### src/rtl/demod_pkg.sv
// Shared encodings for the demod output scheduler.
// Mode codes, DAC levels and scheduler state.
package demod_pkg;

  localparam logic [1:0] MODE_AM   = 2'd0;
  localparam logic [1:0] MODE_FSK  = 2'd1;
  localparam logic [1:0] MODE_ADC  = 2'd2;
  localparam logic [1:0] MODE_IDLE = 2'd3;

  localparam logic [13:0] DAC_MID = 14'h2000;
  localparam logic [13:0] FSK_HI  = 14'h1FFF;
  localparam logic [13:0] FSK_LO  = 14'h0000;

  typedef enum logic [1:0] {
    ST_RUN,
    ST_MUTE,
    ST_SETTLE
  } state_t;

endpackage

### src/rtl/demod_out_sched_fsk_deglitch.sv
// FSK decision deglitcher: fsk_q follows fsk_bit only after
// DEGLITCH consecutive disagreeing samples.
module fsk_deglitch #(
  parameter int DEGLITCH = 4
) (
  input  logic clk,
  input  logic rst,
  input  logic sample_en,
  input  logic fsk_bit,
  output logic fsk_q
);

  localparam int W = (DEGLITCH > 1) ? $clog2(DEGLITCH) : 1;
  localparam logic [W-1:0] LAST = W'(DEGLITCH - 1);

  logic [W-1:0] dg_cnt;

  always_ff @(posedge clk or posedge rst) begin
    if (rst) begin
      fsk_q  <= 1'b0;
      dg_cnt <= '0;
    end else if (sample_en) begin
      if (fsk_bit == fsk_q) begin
        dg_cnt <= '0;
      end else if (dg_cnt == LAST) begin
        fsk_q  <= ~fsk_q;
        dg_cnt <= '0;
      end else begin
        dg_cnt <= dg_cnt + 1'b1;
      end
    end
  end

endmodule

### src/rtl/demod_out_sched.sv
// Shares the DAC between demod sources; mutes to midscale
// across source switches while the new chain settles.
module demod_out_sched
  import demod_pkg::*;
#(
  parameter int         SETTLE_SAMPLES = 64,
  parameter int         DEGLITCH       = 4,
  parameter logic [1:0] RESET_MODE     = 2'd1
) (
  input  logic        clk,
  input  logic        rst,
  input  logic        sample_en,
  input  logic [1:0]  mode_req,
  input  logic        mode_req_valid,
  input  logic [13:0] am_data,
  input  logic        fsk_bit,
  input  logic [11:0] adc_data,
  output logic [13:0] dac_data,
  output logic [1:0]  mode_cur,
  output logic        busy,
  output logic        mode_ack
);

  localparam int CW =
    (SETTLE_SAMPLES > 1) ? $clog2(SETTLE_SAMPLES) : 1;
  localparam logic [CW-1:0] CNT_LAST = CW'(SETTLE_SAMPLES - 1);

  state_t        state;
  logic [CW-1:0] cnt;
  logic [1:0]    pending;
  logic          fsk_q;
  logic          req_new;
  logic          pass;
  logic [13:0]   src_data;

  fsk_deglitch #(
    .DEGLITCH (DEGLITCH)
  ) u_dg (
    .clk       (clk),
    .rst       (rst),
    .sample_en (sample_en),
    .fsk_bit   (fsk_bit),
    .fsk_q     (fsk_q)
  );

  assign req_new = mode_req_valid && (mode_req != mode_cur);
  // A switching request wins over a coincident strobe.
  assign pass = (state == ST_RUN) && !req_new;

  always_comb begin
    src_data = DAC_MID;
    unique case (1'b1)
      mode_cur == MODE_AM:   src_data = am_data;
      mode_cur == MODE_FSK:  src_data = fsk_q ? FSK_HI : FSK_LO;
      mode_cur == MODE_ADC:  src_data = {adc_data, 2'b00};
      mode_cur == MODE_IDLE: src_data = DAC_MID;
    endcase
  end

  always_ff @(posedge clk or posedge rst) begin
    if (rst) begin
      state    <= ST_SETTLE;
      mode_cur <= RESET_MODE;
      pending  <= RESET_MODE;
      cnt      <= '0;
      dac_data <= DAC_MID;
      busy     <= 1'b1;
      mode_ack <= 1'b0;
    end else begin
      mode_ack <= 1'b0;
      unique case (state)
        ST_RUN: begin
          if (req_new) begin
            pending <= mode_req;
            state   <= ST_MUTE;
            busy    <= 1'b1;
          end else if (mode_req_valid) begin
            mode_ack <= 1'b1;
          end
        end
        ST_MUTE: begin
          if (mode_req_valid) begin
            pending <= mode_req;
          end
          if (sample_en) begin
            mode_cur <= mode_req_valid ? mode_req : pending;
            cnt      <= '0;
            state    <= ST_SETTLE;
          end
        end
        ST_SETTLE: begin
          if (req_new) begin
            mode_cur <= mode_req;
            cnt      <= '0;
          end else if (sample_en) begin
            if (cnt == CNT_LAST) begin
              state    <= ST_RUN;
              busy     <= 1'b0;
              mode_ack <= 1'b1;
            end else begin
              cnt <= cnt + 1'b1;
            end
          end
        end
        default: state <= ST_SETTLE;
      endcase
      if (sample_en) begin
        dac_data <= pass ? src_data : DAC_MID;
      end
    end
  end

endmodule

### config.mk
export PLATFORM = ihp-sg13g2
export DESIGN_NAME = demod_out_sched
export DESIGN_NICKNAME = d
export VERILOG_FILES = /design/src/rtl/demod_pkg.sv /design/src/rtl/demod_out_sched_fsk_deglitch.sv /design/src/rtl/demod_out_sched.sv
export SDC_FILE = /design/constraint.sdc
export NUM_CORES = 1
export LEC_CHECK = 0
export ABC_AREA = 1
export BUFFER_PORTS_ARGS = -buffer_cell sg13g2_buf_2
export CAP_MARGIN = 25
export CORE_AREA = 20 20 108 111
export CTS_BUF_LIST = sg13g2_buf_8
export DETAILED_ROUTE_END_ITERATION = 10
export DIE_AREA = 0 0 128 131
export PLACE_DENSITY = 0.62
export REMOVE_ABC_BUFFERS = 1
export SLEW_MARGIN = 20
export SYNTH_ARGS = -nofsm -noshare
export SYNTH_HDL_FRONTEND = slang
export SYNTH_SLANG_ARGS = --single-unit
### constraint.sdc
create_clock -name clk -period 1.1 [get_ports clk]
set_input_delay 0.22 -clock clk [delete_from_list [all_inputs] [get_ports clk]]
set_output_delay 0.22 -clock clk [all_outputs]
set_load 0.005 [all_outputs]
==> metrics.yaml, run 1 <==
run_status:
  outcome: "completed"
setup_path:
  startpoint: "cnt[0]$_DFFE_PP0P_"
  cp_num_buf_inv: 0
  worstReg2RegEnd: "cnt[0]$_DFFE_PP0P_"
  cp_num_cells: 7
  critPathLaunchType: "flip-flop"
  cp_common_cell: "nand2_2"
  crit_family: "simple AND/OR/NAND/NOR gates"
  r2r_start: "cnt[0]$_DFFE_PP0P_"
  cp_max_fo: 7
  reg2reg_setup_slack_ps: 110
  slowest_delay_ps: 240
  path_class: "flip-flop to flip-flop"
  cp-end-kind: "flip-flop"
  worstPathCellList: "nand3_1, nor3_2, nand2_2, nand2_2, nand2_2, nand2_1, nand2_1"
  worstPathArrival_ps: 1040
  r2r_cells: 7
  crit_end: "cnt[0]$_DFFE_PP0P_"
  cp_slowest_cell: "dfrbpq_1"
  required_ps: 1150
global_routing:
  grt_pass1_vias: 1544
  grt_pass1_wl_um: 9380
  overflow: 0
  antenna_found_initial: 0
  grt_max_degree: 9
  track_usage_pct: 5.12
logic_synthesis:
  synth_cell_types: 27
  synth_area_leader_cell: "dfrbpq_1"
  ys.flop_type: "dfrbpq_1"
  yosysWarnings: 1
  syn_avg_cell_area_um2: 15.8
  netlist_instances: 188
  synth.area.top_cells: "dfrbpq_1 (51%), nand2_1 (10%), o21ai_1 (6.1%)"
  yosysTopAreaCellShare_pct: 51.2
  ys_seq_area_share_pct: 51.2
  ys_ff_latch: 31
  yosysMostFrequentCell: "nand2_1"
  synthesis.area_um2: 2970
  synthTopCellsByCount: "nand2_1 (41), dfrbpq_1 (31), o21ai_1 (20)"
sta:
  drv_fanout: 0
  fin_skew_ps: 2.92
  slew_viol_final: 0
  tightestPinTransition_ps: 208
  fin_setup_tns_ps: 0
  maxSlewHeadroom_pct: 91.7
  setup_viol: 0
  whs_ps: 231
  max_freq_mhz: 1010
  fin_crit_sh_pct: 89.8
  grt_setup_unrepaired: "false"
  period_minus_slack_ps: 988
  finalHoldViolCount: 0
cells_and_area:
  final_area_um2: 3750
  instances_no_fill: 260
  fin_util_pct: 49.1
  nets: 294
  drive_gt1_share_pct: 31.9
  insertedDiodeCount: 0
  synthToLayoutAreaGrowth_pct: 26.5
hold_path:
  hp-class: "input pin to flip-flop"
detailed_routing:
  drt-initial-drc-count: 69
  routed_via_density: 5.71
  vias: 1484
  firstDrtPassIters: 4
  drcViolationCount: 0
  routedWlPerCell_um: 23.1
  wl_um: 6000
  ant_nets: 0
flow_run:
  drv_cap: 0
floorplanning:
  num_tap_cells: 0
  initial_core_util_pct: 38.8
  die-width_um: 128
  core_um2: 7640
  die_y_um: 131
  std_cell_rows: 23
  pin_count: 51
  die_area_um2: 16800
placement:
  numPortBuffers: 50
  dpl_cell_area_um2: 3530
  gp_congestion: 0.473
  placed_cells: 250
  hpwl_um: 4820
clocking:
  cts_made_buffers: 9
  clock-sinks: 31
  clock_latency_ps: 170
  path_clk_slew_ps: 20
  root_buffer: "buf_8"
  cts_tree: "done"
  cts_hold_buf: 0
  htreeDepth: 3
  clockBufferDepth: 2
pwr:
  leakage_uw: 0.260
  p_per_area_nw_per_um2: 1010
  vdd_ir_drop_max_uv: 11200
[placed cells by master, fill, tap and decap left out, types with 2 or more instances in the layout]
cell | synthesis | final
buf_2 | 1 | 57
nand2_1 | 41 | 41
dfrbpq_1 | 31 | 29
o21ai_1 | 20 | 20
inv_1 | 15 | 16
nand3_1 | 12 | 12
a221oi_1 | 11 | 11
nor2_1 | 12 | 11
buf_8 | 1 | 11
a21oi_1 | 10 | 10
buf_1 | 3 | 9
nand2_2 | 8 | 8
xnor2_1 | 5 | 5
mux2_1 | 3 | 3
nor2_2 | 1 | 2
nor2b_1 | 2 | 2
nor3_1 | 2 | 2
dfrbpq_2 | 0 | 2
[worst min path at each step]
| stage | depth (start not counted) | slack, ps | to | start |
|---|---|---|---|---|
| global route | 2 | 230 | u_dg.dg_cnt[1]$_DFFE_PP0P_ | sample_en |
| finish | 2 | 230 | u_dg.dg_cnt[1]$_DFFE_PP0P_ | sample_en |
| CTS | 2 | 230 | u_dg.dg_cnt[1]$_DFFE_PP0P_ | sample_en |
| global placement | 2 | 280 | dac_data[12]$_DFFE_PP0P_ | dac_data[12]$_DFFE_PP0P_ |
| floorplan | 2 | 270 | dac_data[13]$_DFFE_PP1P_ | dac_data[13]$_DFFE_PP1P_ |
| detailed placement | 2 | 280 | dac_data[12]$_DFFE_PP0P_ | dac_data[12]$_DFFE_PP0P_ |
[routing by layer]
| layer | routed length, um | share of wire (%) | track usage [%] | vias to the layer above |
|---|---|---|---|---|
| Metal1 | - | - | - | 807 |
| Metal2 | 3410 | 57 | 13.0 | 664 |
| Metal3 | 2530 | 42 | 7.95 | 13 |
| Metal4 | 62 | 1.0 | 0 | 0 |
| Metal5 | 0 | 0 | 0 | - |
[area by class of cell]
cell class,instances,area (um^2)
Timing Repair Buffer,68,630
Clock buffer,9,212
Sequential cell,31,1520
Inverter,16,88.9
Clock inverter,1,5.44
Multi-Input combinational cell,135,1290
Fill cell,474,3880
[timing repair]
action / 4_1_cts / 5_1_grt
endpoints found under the hold margin: 0 / 0
resized for setup: 0 / 3
setup buffers: 0 / 0
setup endpoints to repair: 0 / 9
[where the power goes]
group,internal (uW),total [uW],switching (uW)
combinational,402,901,499
clock,601,917,316
sequential,1840,1960,117
[registers in the layout, summed over array words and instances (netlist names), 2 cells and up]
register	flops
state	2
mode_cur	2
dac_data	14
u_dg.dg_cnt	2
pending	2
cnt	6
[per-stage QoR]
stage / power, uW / setup slack, ps
final: 3770 / 112
after detailed placement: 2860 / 45.5
after global placement: 2850 / 69.4
after CTS: 3790 / 45.1
after floorplan: 2490 / 136
after global routing: 3960 / 2.19
[worst register-to-register path, stage delays in order (launching register included)]
cell,delay [ps]
dfrbpq_1,240
nand3_1,130
nor3_2,120
nand2_2,70
nand2_2,80
nand2_2,120
nand2_1,70
nand2_1,40
[kinds of logic (layout without fill, tap and decap cells)]
kind of cell,count (synthesis),after routing,share of synthesized area [%]
AO/OA/AOI/OAI,44,44,15.8
flip-flops,31,31,51.2
AND/OR/NAND/NOR,82,82,22.9
buffers and inverters,22,94,5.32
XOR/XNOR,6,6,2.94
multiplexers,3,3,1.83
No activity file was read; power rests on OpenSTA's default activity.
==> inputs of run 2 (changes only) <==
--- a/config.mk
+++ b/config.mk
@@ -8,13 +8,15 @@
 export ABC_AREA = 1
 export BUFFER_PORTS_ARGS = -buffer_cell sg13g2_buf_2
 export CAP_MARGIN = 25
-export CORE_AREA = 20 20 108 111
+export CORE_AREA = 20 20 107 110
 export CTS_BUF_LIST = sg13g2_buf_8
 export DETAILED_ROUTE_END_ITERATION = 10
-export DIE_AREA = 0 0 128 131
-export PLACE_DENSITY = 0.62
+export DIE_AREA = 0 0 127 130
+export PLACE_DENSITY = 0.63
 export REMOVE_ABC_BUFFERS = 1
 export SLEW_MARGIN = 20
 export SYNTH_ARGS = -nofsm -noshare
 export SYNTH_HDL_FRONTEND = slang
+export SYNTH_HIERARCHICAL = 1
 export SYNTH_SLANG_ARGS = --single-unit
+export TNS_END_PERCENT = 10
==> run 2 against run 1 <==
Clock power shrank 2%. Via count barely moved. Sequential cell count unchanged. Worst hold slack improved by 19 ps. Critical path depth stayed put. Cell count grew 3.1%. Fmax down 3.7%. Critical path type unchanged. Highest routed layer unchanged.
==> metrics.yaml, run 2 <==
floorplanning:
  initial_core_util_pct: 39.2
  core_um2: 7510
  pin_count: 51
  std_cell_rows: 23
  die_area_um2: 16500
  die-width_um: 127
  num_tap_cells: 0
  die_y_um: 130
setup_path:
  r2r_cells: 7
  worstPathCellList: "nand4_1, nor3_2, nand2b_2, nand2_2, inv_4, nand2_1, o21ai_1"
  r2r_start: "cnt[3]$_DFFE_PP0P_"
  worstReg2RegEnd: "cnt[4]$_DFFE_PP0P_"
  required_ps: 1140
  cp-end-kind: "flip-flop"
  path_class: "flip-flop to flip-flop"
  cp_max_fo: 5
  critPathLaunchType: "flip-flop"
  cp_slowest_cell: "dfrbpq_1"
  slowest_delay_ps: 210
  worstPathArrival_ps: 1070
  reg2reg_setup_slack_ps: 70
global_routing:
  overflow: 0
  grt_pass1_vias: 1544
  antenna_found_initial: 0
  grt_pass1_wl_um: 9240
  track_usage_pct: 5.05
  grt_max_degree: 9
placement:
  gp_congestion: 0.512
  numPortBuffers: 50
  placed_cells: 258
  dp_slack_ps: 30.0
  hpwl_um: 4820
cells_and_area:
  layout_common_cells: "buf_2 (55), nand2_1 (45), dfrbpq_1 (31)"
  fillers: 464
  instances_no_fill: 268
  nets: 302
  drive_gt1_share_pct: 29.5
  largest_reg_flops: 14
  regMostFlops: "dac_data"
  reg.largest.list: "dac_data (14), cnt (6)"
  layout_commonest_cell: "buf_2"
  insertedDiodeCount: 0
  synthToLayoutAreaGrowth_pct: 27.0
sta:
  grt_setup_unrepaired: "false"
  tightestPinTransition_ps: 186
  fin_setup_tns_ps: 0
  slew_viol_final: 0
  drv_fanout: 0
  timing.final.ws_setup_ps: 73.8
  period_minus_slack_ps: 1030
  fin_skew_ps: 2.15
  finalHoldViolCount: 0
  fin_crit_sh_pct: 93.3
  whs_ps: 250
  max_freq_mhz: 974
  setup_viol: 0
  maxSlewHeadroom_pct: 92.6
logic_synthesis:
  ys_ff_latch: 31
  yosysWarnings: 4
  synthTopCellsByCount: "nand2_1 (45), dfrbpq_1 (31), o21ai_1 (24)"
  yosysMostFrequentCell: "nand2_1"
  yosysTopAreaCellShare_pct: 51.5
  synth_area_leader_cell: "dfrbpq_1"
  synth.area.top_cells: "dfrbpq_1 (52%), nand2_1 (11%), o21ai_1 (7.4%)"
  synthesis.area_um2: 2950
  synth_cell_types: 24
  ys.flop_type: "dfrbpq_1"
  netlist_instances: 195
  syn_avg_cell_area_um2: 15.1
  ys_seq_area_share_pct: 51.5
detailed_routing:
  drt-metal2-wl_um: 2940
  metal4_wirelength_um: 55
  wl_metal3_um: 2980
  routed_via_density: 5.53
  drcViolationCount: 0
  wl_um: 5980
  routedWlPerCell_um: 22.3
  highest_layer: "Metal4"
  drt-initial-drc-count: 53
  ant_nets: 0
  vias: 1483
  firstDrtPassIters: 4
clocking:
  clockBufferDepth: 2
  cts_tree: "done"
  cts_hold_buf: 0
  ctsResizeCount: 0
  path_clk_slew_ps: 20
  clock-sinks: 31
  cts_made_buffers: 9
  clock_latency_ps: 170
  postCtsSetupBuffers: 0
  root_buffer: "buf_8"
  htreeDepth: 3
pwr:
  leakage_uw: 0.253
  vdd_ir_drop_max_uv: 8920
  power.total_uw: 4300
  p_per_area_nw_per_um2: 1150
flow_run:
  drv_cap: 0
hold_path:
  min-delay-start: "fsk_bit"
  worstHoldPathCells: 3
  hp-class: "input pin to flip-flop"
  hold_end: "u_dg/fsk_q$_DFFE_PP0P_"
run_status:
  outcome: "completed"
run 2: cell types whose count changed in the layout (fill, tap and decap cells not counted), sizes merged, moves of 2 or more:
cell,change
nor3,-2
nand4,+3
nand3,-3
mux2,-3
inv,+8
o21ai,+4
run 2: logic make-up (layout without fill, tap and decap cells):
group | count (synthesis) | count (layout) | share of synthesized area [%]
buffers and inverters | 30 | 103 | 6.53
XOR/XNOR | 6 | 6 | 2.96
flip-flops | 31 | 31 | 51.5
AND/OR/NAND/NOR | 81 | 81 | 22.3
AO/OA/AOI/OAI | 47 | 47 | 16.7
run 2: layout make-up:
type	instances	area (um^2)	area share [%]
clock inverters	1	5.44	0.145
multi-input cells	134	1240	33.1
clock buffers	9	212	5.67
flip-flops and latches	31	1520	40.6
repair buffers	69	624	16.7
inverters	24	142	3.78
run 2: routing by layer:
layer   track usage (%)  vias to the layer above
Metal1                -                      825
Metal2             11.2                      646
Metal5                0                        -
Metal3             9.18                       12
Metal4                0                        0
run 2: worst max-delay path, delay by kind of cell, from the launching register on:
kind / cells / cell delay (ps)
flip-flops: 1 / 210
AND/OR/NAND/NOR: 5 / 610
AO/OA/AOI/OAI: 1 / 30
buffers and inverters: 1 / 50
run 2: where the power goes:
group,total (uW),internal (uW),switching (uW)
Combinational,1250,520,728
Clock,901,600,300
Sequential,2150,2010,146
run 2: per-stage QoR:
step	util, %	instance area [um^2]
final	49.8	3740
after global routing	49.8	3740
after CTS	49.6	3730
after detailed placement	46.7	3510
after global placement	46.7	3510
after floorplan	-	2890
run 2: worst max-delay path by stage:
| stage | cells after the start | start | endpoint | slack [ps] |
|---|---|---|---|---|
| after global routing | 7 | cnt[3]$_DFFE_PP0P_ | cnt[4]$_DFFE_PP0P_ | 0.4 |
| after detailed placement | 9 | mode_req[0] | cnt[1]$_DFFE_PP0P_ | 30 |
| final | 7 | cnt[3]$_DFFE_PP0P_ | cnt[4]$_DFFE_PP0P_ | 70 |
| after floorplan | 8 | mode_cur[1]$_DFFE_PP0P_ | cnt[0]$_DFFE_PP0P_ | 50 |
| after global placement | 7 | cnt[3]$_DFFE_PP0P_ | cnt[4]$_DFFE_PP0P_ | 60 |
| after CTS | 7 | cnt[3]$_DFFE_PP0P_ | cnt[4]$_DFFE_PP0P_ | 50 |
